<file path="config.mk">
export PLATFORM = ihp-sg13g2
export DESIGN_NAME = msi_snoop_cache
export DESIGN_NICKNAME = d
export VERILOG_FILES = /design/src/rtl/msi_snoop_cache.sv
export SDC_FILE = /design/constraint.sdc
export NUM_CORES = 1
export LEC_CHECK = 0
export BUFFER_PORTS_ARGS = -buffer_cell sg13g2_buf_2
export CAP_MARGIN = 40
export CORE_UTILIZATION = 33
export CTS_CLUSTER_SIZE = 7
export DETAILED_ROUTE_END_ITERATION = 7
export PLACE_DENSITY = 0.51
export SYNTH_ARGS = -nofsm -noshare
export SYNTH_HDL_FRONTEND = slang
export SYNTH_SLANG_ARGS = --single-unit
</file>
<file path="constraint.sdc">
create_clock -name clk -period 5.09 [get_ports clk]
set_input_delay 0.509 -clock clk [delete_from_list [all_inputs] [get_ports clk]]
set_output_delay 0.509 -clock clk [all_outputs]
set_load 0.05 [all_outputs]
</file>
<file path="src/rtl/msi_snoop_cache.sv">
// msi_snoop_cache: direct-mapped, write-back, N-line MSI snooping cache.
// One CPU port, one shared memory port, and a request/acknowledge pair of
// coherence channels to the peer cache. Snoops are serviced in IDLE and in
// BUS (while this cache waits on its own coherence message) so that two
// caches waiting on each other cannot deadlock.
module msi_snoop_cache #(
    parameter int ADDR_W  = 16,
    parameter int DATA_W  = 16,
    parameter int INDEX_W = 2
) (
    input  logic              clk,
    input  logic              reset,
    input  logic              cpu_req,
    input  logic              cpu_we,
    input  logic [ADDR_W-1:0] cpu_addr,
    input  logic [DATA_W-1:0] cpu_wdata,
    output logic              cpu_done,
    output logic [DATA_W-1:0] cpu_rdata,
    output logic              mem_req,
    output logic              mem_we,
    output logic [ADDR_W-1:0] mem_addr,
    output logic [DATA_W-1:0] mem_wdata,
    input  logic              mem_ack,
    input  logic [DATA_W-1:0] mem_rdata,
    output logic              bus_valid,
    output logic [1:0]        bus_op,
    output logic [ADDR_W-1:0] bus_addr,
    input  logic              bus_ack,
    input  logic              snp_valid,
    input  logic [1:0]        snp_op,
    input  logic [ADDR_W-1:0] snp_addr,
    output logic              snp_ack
);

    localparam int LINES = 1 << INDEX_W;
    localparam int TAG_W = ADDR_W - INDEX_W;

    localparam logic [1:0] OP_RM  = 2'd0;
    localparam logic [1:0] OP_WM  = 2'd1;
    localparam logic [1:0] OP_INV = 2'd2;

    typedef enum logic [2:0] {IDLE, BUS, SNP_WB, VICT_WB, FILL, RESP} state_t;
    typedef enum logic [1:0] {LN_I, LN_S, LN_M} line_t;

    state_t              state_q, state_d;
    state_t              ret_q, ret_d;
    line_t               line_st_q [LINES];
    line_t               line_st_d [LINES];
    logic [TAG_W-1:0]    tag_q [LINES];
    logic [TAG_W-1:0]    tag_d [LINES];
    logic [DATA_W-1:0]   data_q [LINES];
    logic [DATA_W-1:0]   data_d [LINES];
    logic                bus_pend_q, bus_pend_d;

    logic                cpu_done_q, cpu_done_d;
    logic [DATA_W-1:0]   cpu_rdata_q, cpu_rdata_d;
    logic                mem_req_q, mem_req_d;
    logic                mem_we_q, mem_we_d;
    logic [ADDR_W-1:0]   mem_addr_q, mem_addr_d;
    logic [DATA_W-1:0]   mem_wdata_q, mem_wdata_d;
    logic                bus_valid_q, bus_valid_d;
    logic [1:0]          bus_op_q, bus_op_d;
    logic [ADDR_W-1:0]   bus_addr_q, bus_addr_d;
    logic                snp_ack_q, snp_ack_d;

    logic [INDEX_W-1:0]  cpu_idx, snp_idx;
    logic [TAG_W-1:0]    cpu_tag, snp_tag;
    logic                cpu_hit, snp_hit, snp_take, bus_done, mem_done;

    assign cpu_idx  = cpu_addr[INDEX_W-1:0];
    assign cpu_tag  = cpu_addr[ADDR_W-1:INDEX_W];
    assign snp_idx  = snp_addr[INDEX_W-1:0];
    assign snp_tag  = snp_addr[ADDR_W-1:INDEX_W];
    assign cpu_hit  = (line_st_q[cpu_idx] != LN_I) && (tag_q[cpu_idx] == cpu_tag);
    assign snp_hit  = (line_st_q[snp_idx] != LN_I) && (tag_q[snp_idx] == snp_tag);
    // A snoop is taken only in IDLE/BUS, and never in its own ack cycle.
    assign snp_take = snp_valid && !snp_ack_q && ((state_q == IDLE) || (state_q == BUS));
    // A bus_ack that arrived while a snoop was being serviced is remembered.
    assign bus_done = bus_pend_q || (bus_valid_q && bus_ack);
    assign mem_done = mem_req_q && mem_ack;

    // Next-state, line-array and registered-output computation.
    always_comb begin
        state_d     = state_q;
        ret_d       = ret_q;
        line_st_d   = line_st_q;
        tag_d       = tag_q;
        data_d      = data_q;
        bus_pend_d  = bus_pend_q;
        cpu_done_d  = 1'b0;
        cpu_rdata_d = cpu_rdata_q;
        mem_req_d   = mem_req_q;
        mem_we_d    = mem_we_q;
        mem_addr_d  = mem_addr_q;
        mem_wdata_d = mem_wdata_q;
        bus_valid_d = bus_valid_q;
        bus_op_d    = bus_op_q;
        bus_addr_d  = bus_addr_q;
        snp_ack_d   = 1'b0;

        // bus_valid drops the cycle after bus_ack regardless of what the FSM is doing.
        if (bus_valid_q && bus_ack) begin
            bus_valid_d = 1'b0;
            bus_pend_d  = 1'b1;
        end

        if (snp_take) begin
            ret_d = state_q;
            if (snp_hit && (line_st_q[snp_idx] == LN_M) &&
                ((snp_op == OP_RM) || (snp_op == OP_WM))) begin
                state_d     = SNP_WB;
                mem_req_d   = 1'b1;
                mem_we_d    = 1'b1;
                mem_addr_d  = {tag_q[snp_idx], snp_idx};
                mem_wdata_d = data_q[snp_idx];
            end else begin
                // S hit (any op), M hit with INV (protocol error), or miss.
                if (snp_hit && (snp_op != OP_RM)) begin
                    line_st_d[snp_idx] = LN_I;
                end
                snp_ack_d = 1'b1;
            end
        end else begin
            case (state_q)
                IDLE: begin
                    if (cpu_req) begin
                        if (cpu_hit && !cpu_we) begin
                            state_d     = RESP;
                            cpu_done_d  = 1'b1;
                            cpu_rdata_d = data_q[cpu_idx];
                        end else if (cpu_hit && (line_st_q[cpu_idx] == LN_M)) begin
                            data_d[cpu_idx] = cpu_wdata;
                            state_d         = RESP;
                            cpu_done_d      = 1'b1;
                        end else begin
                            state_d     = BUS;
                            bus_valid_d = 1'b1;
                            bus_addr_d  = cpu_addr;
                            if (cpu_hit) begin
                                bus_op_d = OP_INV;
                            end else if (cpu_we) begin
                                bus_op_d = OP_WM;
                            end else begin
                                bus_op_d = OP_RM;
                            end
                        end
                    end
                end
                BUS: begin
                    if (bus_done) begin
                        bus_pend_d  = 1'b0;
                        bus_valid_d = 1'b0;
                        if (bus_op_q == OP_INV) begin
                            if (cpu_hit && (line_st_q[cpu_idx] == LN_S)) begin
                                data_d[cpu_idx]    = cpu_wdata;
                                line_st_d[cpu_idx] = LN_M;
                                state_d            = RESP;
                                cpu_done_d         = 1'b1;
                            end else begin
                                // Line was lost to a snoop: IDLE reissues it as a miss.
                                state_d = IDLE;
                            end
                        end else if (line_st_q[cpu_idx] == LN_M) begin
                            state_d     = VICT_WB;
                            mem_req_d   = 1'b1;
                            mem_we_d    = 1'b1;
                            mem_addr_d  = {tag_q[cpu_idx], cpu_idx};
                            mem_wdata_d = data_q[cpu_idx];
                        end else begin
                            state_d    = FILL;
                            mem_req_d  = 1'b1;
                            mem_we_d   = 1'b0;
                            mem_addr_d = cpu_addr;
                        end
                    end
                end
                SNP_WB: begin
                    if (mem_done) begin
                        mem_req_d = 1'b0;
                        if (snp_op == OP_RM) begin
                            line_st_d[snp_idx] = LN_S;
                        end else begin
                            line_st_d[snp_idx] = LN_I;
                        end
                        snp_ack_d = 1'b1;
                        state_d   = ret_q;
                    end
                end
                VICT_WB: begin
                    if (mem_done) begin
                        mem_req_d = 1'b0;
                        state_d   = FILL;
                    end
                end
                FILL: begin
                    if (!mem_req_q) begin
                        // Entered from VICT_WB: issue the fill after mem_req has dropped.
                        mem_req_d  = 1'b1;
                        mem_we_d   = 1'b0;
                        mem_addr_d = cpu_addr;
                    end else if (mem_ack) begin
                        mem_req_d      = 1'b0;
                        tag_d[cpu_idx] = cpu_tag;
                        if (cpu_we) begin
                            line_st_d[cpu_idx] = LN_M;
                            data_d[cpu_idx]    = cpu_wdata;
                        end else begin
                            line_st_d[cpu_idx] = LN_S;
                            data_d[cpu_idx]    = mem_rdata;
                            cpu_rdata_d        = mem_rdata;
                        end
                        state_d    = RESP;
                        cpu_done_d = 1'b1;
                    end
                end
                RESP: begin
                    state_d = IDLE;
                end
                default: begin
                    state_d = IDLE;
                end
            endcase
        end
    end

    // Control state, coherence states and handshake outputs; reset aborts everything.
    always_ff @(posedge clk or posedge reset) begin
        if (reset) begin
            state_q     <= IDLE;
            ret_q       <= IDLE;
            line_st_q   <= '{default: LN_I};
            bus_pend_q  <= 1'b0;
            cpu_done_q  <= 1'b0;
            cpu_rdata_q <= '0;
            mem_req_q   <= 1'b0;
            mem_we_q    <= 1'b0;
            mem_addr_q  <= '0;
            mem_wdata_q <= '0;
            bus_valid_q <= 1'b0;
            bus_op_q    <= '0;
            bus_addr_q  <= '0;
            snp_ack_q   <= 1'b0;
        end else begin
            state_q     <= state_d;
            ret_q       <= ret_d;
            line_st_q   <= line_st_d;
            bus_pend_q  <= bus_pend_d;
            cpu_done_q  <= cpu_done_d;
            cpu_rdata_q <= cpu_rdata_d;
            mem_req_q   <= mem_req_d;
            mem_we_q    <= mem_we_d;
            mem_addr_q  <= mem_addr_d;
            mem_wdata_q <= mem_wdata_d;
            bus_valid_q <= bus_valid_d;
            bus_op_q    <= bus_op_d;
            bus_addr_q  <= bus_addr_d;
            snp_ack_q   <= snp_ack_d;
        end
    end

    // Tag and data storage; contents are meaningless while the line is I, so no reset.
    always_ff @(posedge clk) begin
        tag_q  <= tag_d;
        data_q <= data_d;
    end

    assign cpu_done  = cpu_done_q;
    assign cpu_rdata = cpu_rdata_q;
    assign mem_req   = mem_req_q;
    assign mem_we    = mem_we_q;
    assign mem_addr  = mem_addr_q;
    assign mem_wdata = mem_wdata_q;
    assign bus_valid = bus_valid_q;
    assign bus_op    = bus_op_q;
    assign bus_addr  = bus_addr_q;
    assign snp_ack   = snp_ack_q;

endmodule

</file>
# ---- After elaboration in Yosys (flattened, before gate mapping)
# Index checks and enable logic that the tools add are counted.
dict set report word_totals {
  register_bits 206
  elab_cells 248
  inputBits 73
}
dict set report classes {
  n_reduce_logical 42
  bitwise_logic 16
  n_eq_ne 36
  muxes 125
  order_cmp 4
}
# operator count
set ops {}
lappend ops {{$mux 64} 9}
lappend ops {{$mux 16} 22}
lappend ops {{$pmux 64 s3} 1}
lappend ops {{$bwmux 64} 2}
lappend ops {{$mux 8} 11}
lappend ops {{$mux 14} 5}
lappend ops {{$bmux 16 s2} 2}
lappend ops {{$pmux 16 s2} 2}
lappend ops {{$bmux 14 s2} 2}
lappend ops {{$bwmux 56} 1}
lappend ops {{$mux 3} 13}
lappend ops {{$mux 1} 36}
lappend ops {{$demux 16 s2} 1}
lappend ops {{$demux 14 s2} 1}
lappend ops {{$eq 14x14->1} 2}
lappend ops {{$ne 3x3->1 const B} 8}
lappend ops {{$pmux 8 s3} 1}
lappend ops {{$reduce_and 5->1} 4}
lappend ops {{$ne 2x2->1 const B} 8}
lappend ops {{$pmux 3 s5} 1}
lappend ops {{$logic_and 1x1->1} 14}
lappend ops {{$mux 2} 7}
lappend ops {{$reduce_and 7->1} 2}
lappend ops {{$reduce_bool 2->1} 7}
lappend ops {{31 further kinds} 61}

# ---- Depth between registers and ports, before layout
dict set report depth {
  ltp_word 12
  mapped_depth 14
  depth_no_buf 8
}

# ---- Worst setup path after synthesis
# OpenSTA, ideal clock, no wires.
dict set report synth_path {
  kind {input-to-reg}
  from {input port cpu_addr[0]}
  to {register cpu_rdata_q[10] (netlist: cpu_rdata[10])}
  t_required_ns 4.967
  setup_ns 0.123
  path_slack_ns 2.915
  t_arrival_ns 2.052
  n_path_buf 4
  stages 12
  path_cell_list {buf_16 mux4_1 xnor2_1 nand4_1 nor4_2 and3_1 buf_2 nor2_1 nor4_1 buf_2 buf_2 mux2_1}
}
dict set report synth_between {
  elab_chain_len 9
  elab_cells_between_ends 19
  classes_between {2 x eq/ne; 12 x mux; 1 x bitwise; 4 x reduce/logical}
}
# element line_no
set synth_rtl {}
lappend synth_rtl {{from (decl)} 15} ;# input logic [ADDR_W-1:0] cpu_addr,
lappend synth_rtl {{$not 2->3 (implied by the code) *} {74, 130}}
lappend synth_rtl {{$bmux 14 s2 / $bmux 2 s2 (equally long branches)} 74} ;# assign cpu_hit = (line_st_q[cpu_idx] != LN_I) && (tag_q[cpu_idx] == cpu_tag);
lappend synth_rtl {{$mux 14 (implied by the code) / $mux 2 (equally long branches) (2 in series)} 74}
lappend synth_rtl {{$eq 14x14->1 / $reduce_bool 2->1 (equally long branches)} 74}
lappend synth_rtl {{$logic_and 1x1->1} 74}
lappend synth_rtl {{$logic_and 1x1->1} 127} ;# if (cpu_hit && !cpu_we) begin
lappend synth_rtl {{$ne 2x1->1 (no source line)} -}
lappend synth_rtl {{$reduce_and 7->1 (no source line)} -}
lappend synth_rtl {{to (signal assigned)} 249} ;# cpu_rdata_q <= cpu_rdata_d;
lappend synth_rtl {{to (decl)} 56} ;# logic [DATA_W-1:0] cpu_rdata_q, cpu_rdata_d;
# Mark *: on every way between the ends. The rest lies on a longest branch, timed or not. The select of a mux whose other input is x is not followed.
# A chain may end at the register's enable or synchronous reset.

# ---- Worst setup path after layout
dict set report layout_path {
  from {input port snp_addr[1]}
  to {register mem_addr_q[2] (netlist: mem_addr[2])}
}
dict set report layout_between {
  elab_chain_len 10
  elab_cells_between_ends 17
  classes_between {3 x eq/ne; 8 x mux; 1 x bitwise; 5 x reduce/logical}
}
# element line_no
set layout_rtl {}
lappend layout_rtl {{from (decl)} 31} ;# input logic [ADDR_W-1:0] snp_addr,
lappend layout_rtl {{$not 2->3 (implied by the code) *} {75, 109, 114}}
lappend layout_rtl {{$bmux 14 s2 / $bmux 2 s2 (equally long branches)} {75, 114, 109}}
lappend layout_rtl {{$mux 14 (implied by the code) / $mux 2 (equally long branches) (2 in series)} {75, 114, 109}}
lappend layout_rtl {{$eq 14x14->1 / $reduce_bool 2->1 (equally long branches)} 75} ;# assign snp_hit = (line_st_q[snp_idx] != LN_I) && (tag_q[snp_idx] == snp_tag);
lappend layout_rtl {{$logic_and 1x1->1} 75}
lappend layout_rtl {{$logic_and 1x1->1 (2 in series)} 109} ;# if (snp_hit && (line_st_q[snp_idx] == LN_M) &&
lappend layout_rtl {{$ne 2x1->1 (no source line)} -}
lappend layout_rtl {{$reduce_and 5->1 (no source line)} -}
lappend layout_rtl {{to (signal assigned)} 252} ;# mem_addr_q <= mem_addr_d;
lappend layout_rtl {{to (decl)} 59} ;# logic [ADDR_W-1:0] mem_addr_q, mem_addr_d;
# Marks and branches as above.

==> metrics <==
Metal2 usage 0.168; R2R Setup Slk 2.21 ns; fin util 0.390; hpwl dp ~35,000 um; Yosys cell types 32; Fmax between 200 and 300 MHz; Clock Sinks approximately 210; Port Buffer Count 143; die height 286 um; CTS resizes 0; Metal4 Use GR 0.000262; GRT busiest layer Metal2; vias in the first global route between 8,000 and 9,000; Bufs on Longest Clock Path 3; Tcrit/Tclk final 0.679; DR DRC count 0; max-fanout violation count 0; WP data arrival 3.63 ns; final-report hold violation count 0; GRT Residual Overflow 0; Fillers 3,773; CORE AREA 0.0625 mm^2; wl on Metal2 23,800 um; worst path cell trace buf_2 > buf_1 > buf_1 > mux2_1 > xnor2_1 > a21oi_1 > nor4_1 > nand4_1 > and2_1 > nor3_1 > buf_1 > mux2_1; CTS tree built; vias per inst 6.26; Top FF cell, synth dfrbpq_1; IO Pins 144; Num CTS Buffers 39; Synth Warn # 1; Routed Antenna Nets 0; crit-path most repeated cell buf_1; well tap count 0; most area-hungry cell type in the Yosys netlist dfrbpq_1; Metal4 wire length approximately 320 um; fin. max-slew vios 0; Clk pin slew, worst setup/hold paths roughly 0.020 ns; Metal3 Resource Use GR 0.122; worst hold-check path type reg -> reg; Initial Util 0.333; register area 0.0101 mm^2; data required time of the worst path 5.26 ns; largest net degree at the start of global routing 9; CP max FO 8; clock root cell buf_8; WS Path Type in -> reg; antenna cell count 0; sequential area share after synthesis 0.485; synth top area cells dfrbpq_1 (48%), mux2_1 (22%), mux4_1 (11%); Avg Inst Size Synth 22.6 um^2; die area 0.0819 mm^2; P per Cell Area between 200 and 300 mW/mm^2; H-tree levels 3; multi-input logic area 0.00975 mm^2; initial antenna violation count 0; fin crit period 3.46 ns; Critical Path Sink Type flop; Pleak 2540 nW; # rows 66; crit-path max cell delay between 0.6 and 0.7 ns; Setup TNS Final 0 ns; Worst-Margin Slew 0.864 ns; worst-skew pair later-pin latency 0.30 ns; Cells after Synth 922; Buf+Inv Stages, Crit Path 4; DR vias 7,657; Mapped Area between 0.02 and 0.025 mm^2; outcome completed; GPL Wtd Cong 0.489; Syn-to-layout area delta 16.9%; total track usage 0.0716; hold-fix buffers at CTS 0; RSZ-0062 raised after global routing false; skew final about 0.014 ns; Layout Nets between 1,000 and 1,500; Crit-path slowest cell nor3_1; Setup crit start kind input port; most frequent cells after synthesis mux2_1 (248), dfrbpq_1 (206), mux4_1 (61); post-synthesis register bit count 206; Worst slew margin 0.655; drt total wl approximately 45,000 um; # Post-CTS Setup Buffers 0; 1st-iter DRT viols 375; chip width 286 um; total power 7.30 mW; Top Family by Delay on Critical Path simple AND/OR/NAND/NOR gates; share of the synthesized area in the top cell type 0.485; most numerous cell in the Yosys netlist mux2_1; peak supply drop approximately 0.0034 V; layout cell share with drive strength beyond 1 0.153; drt pass-1 iters 4; Metal3 WL 20,900 um; Final setup viols 0; first-pass GRT wire length 66,100 um; WL/cell ~37 um; max-cap violation count 0
[final timing paths]
path,startpoint,to,depth (start not counted)
setup / recovery,snp_addr[1],mem_addr[2],12
min in group asynchronous,reset,snp_ack,2
hold / removal,ret_q[2],ret_q[2],1
hold reg to reg,ret_q[2],ret_q[2],1
max in group asynchronous,reset,bus_addr[5],5
setup reg to reg,tag_q[17],mem_addr[2],9
[per-stage QoR]
stage | std cells | area [um^2] | hold slack [ns] | worst slack [ns]
2_1_floorplan | 1041 | 21700 | 0.255 | 2.89
3_3_place_gp | 1182 | 22700 | 0.265 | 1.45
3_5_place_dp | 1182 | 22700 | 0.268 | 1.32
4_1_cts | 1224 | 24400 | 0.275 | 1.65
5_1_grt | 1224 | 24400 | 0.286 | 1.49
6_report | 1224 | 24400 | 0.275 | 1.63
[cells in the final DEF, fill, tap and decap left out]
master,count
buf_16,32
inv_4,1
or3_1,1
nand4_1,11
nand2b_1,26
and2_1,8
a21o_1,14
buf_1,80
a221oi_1,6
nor4_2,1
mux4_1,61
xnor2_1,17
xor2_1,5
buf_8,9
o21ai_1,32
nand3_1,17
buf_2,143
a22oi_1,6
dfrbpq_1,206
nor2_1,27
inv_1,16
nor3_1,16
mux2_1,248
a21oi_1,32
nor4_1,4
nand3b_1,2
or2_1,12
nand2_1,50
nor2_2,1
nor2b_1,18
tiehi,120
and3_1,2
[cell type report]
type                       instances  share of cell area
tie                              120              0.0358
timing repair buffer             223              0.0771
sequential                       206               0.414
inverter                          16             0.00358
multi-input combinational        617               0.400
clock buffer                      41              0.0683
clock inverter                     1            0.000447
[sequential cells by signal, summed over array words and instances, names as in the netlist, 8 cells and up]
register and count:
data_q 64, tag_q 56, bus_addr 16, mem_addr 16, cpu_rdata 16, line_st_q 8
mem_wdata 16
[cell families (layout without fill, tap and decap cells)]
| group | after synthesis | count (layout) | synth area share |
|---|---|---|---|
| other cells | 1 | 120 | 0.000348 |
| xor+xnor | 22 | 22 | 0.0153 |
| compound gates | 90 | 90 | 0.0437 |
| mux | 309 | 309 | 0.328 |
| simple gates | 196 | 196 | 0.0815 |
| buf+inv | 98 | 281 | 0.0469 |
| flops | 206 | 206 | 0.485 |
[routing by layer]
layer / share of wire / up-vias
Metal1: - / 4067
Metal4: 0.0070 / 0
Metal5: 0 / -
Metal2: 0.53 / 3524
Metal3: 0.47 / 66
[report_power, final]
group          internal (mW)  switching, mW  total (mW)
clock network           1.04          0.526        1.57
logic                   1.07           1.16        2.23
registers               3.18          0.330        3.51
Power figures use the tool's default switching activity.
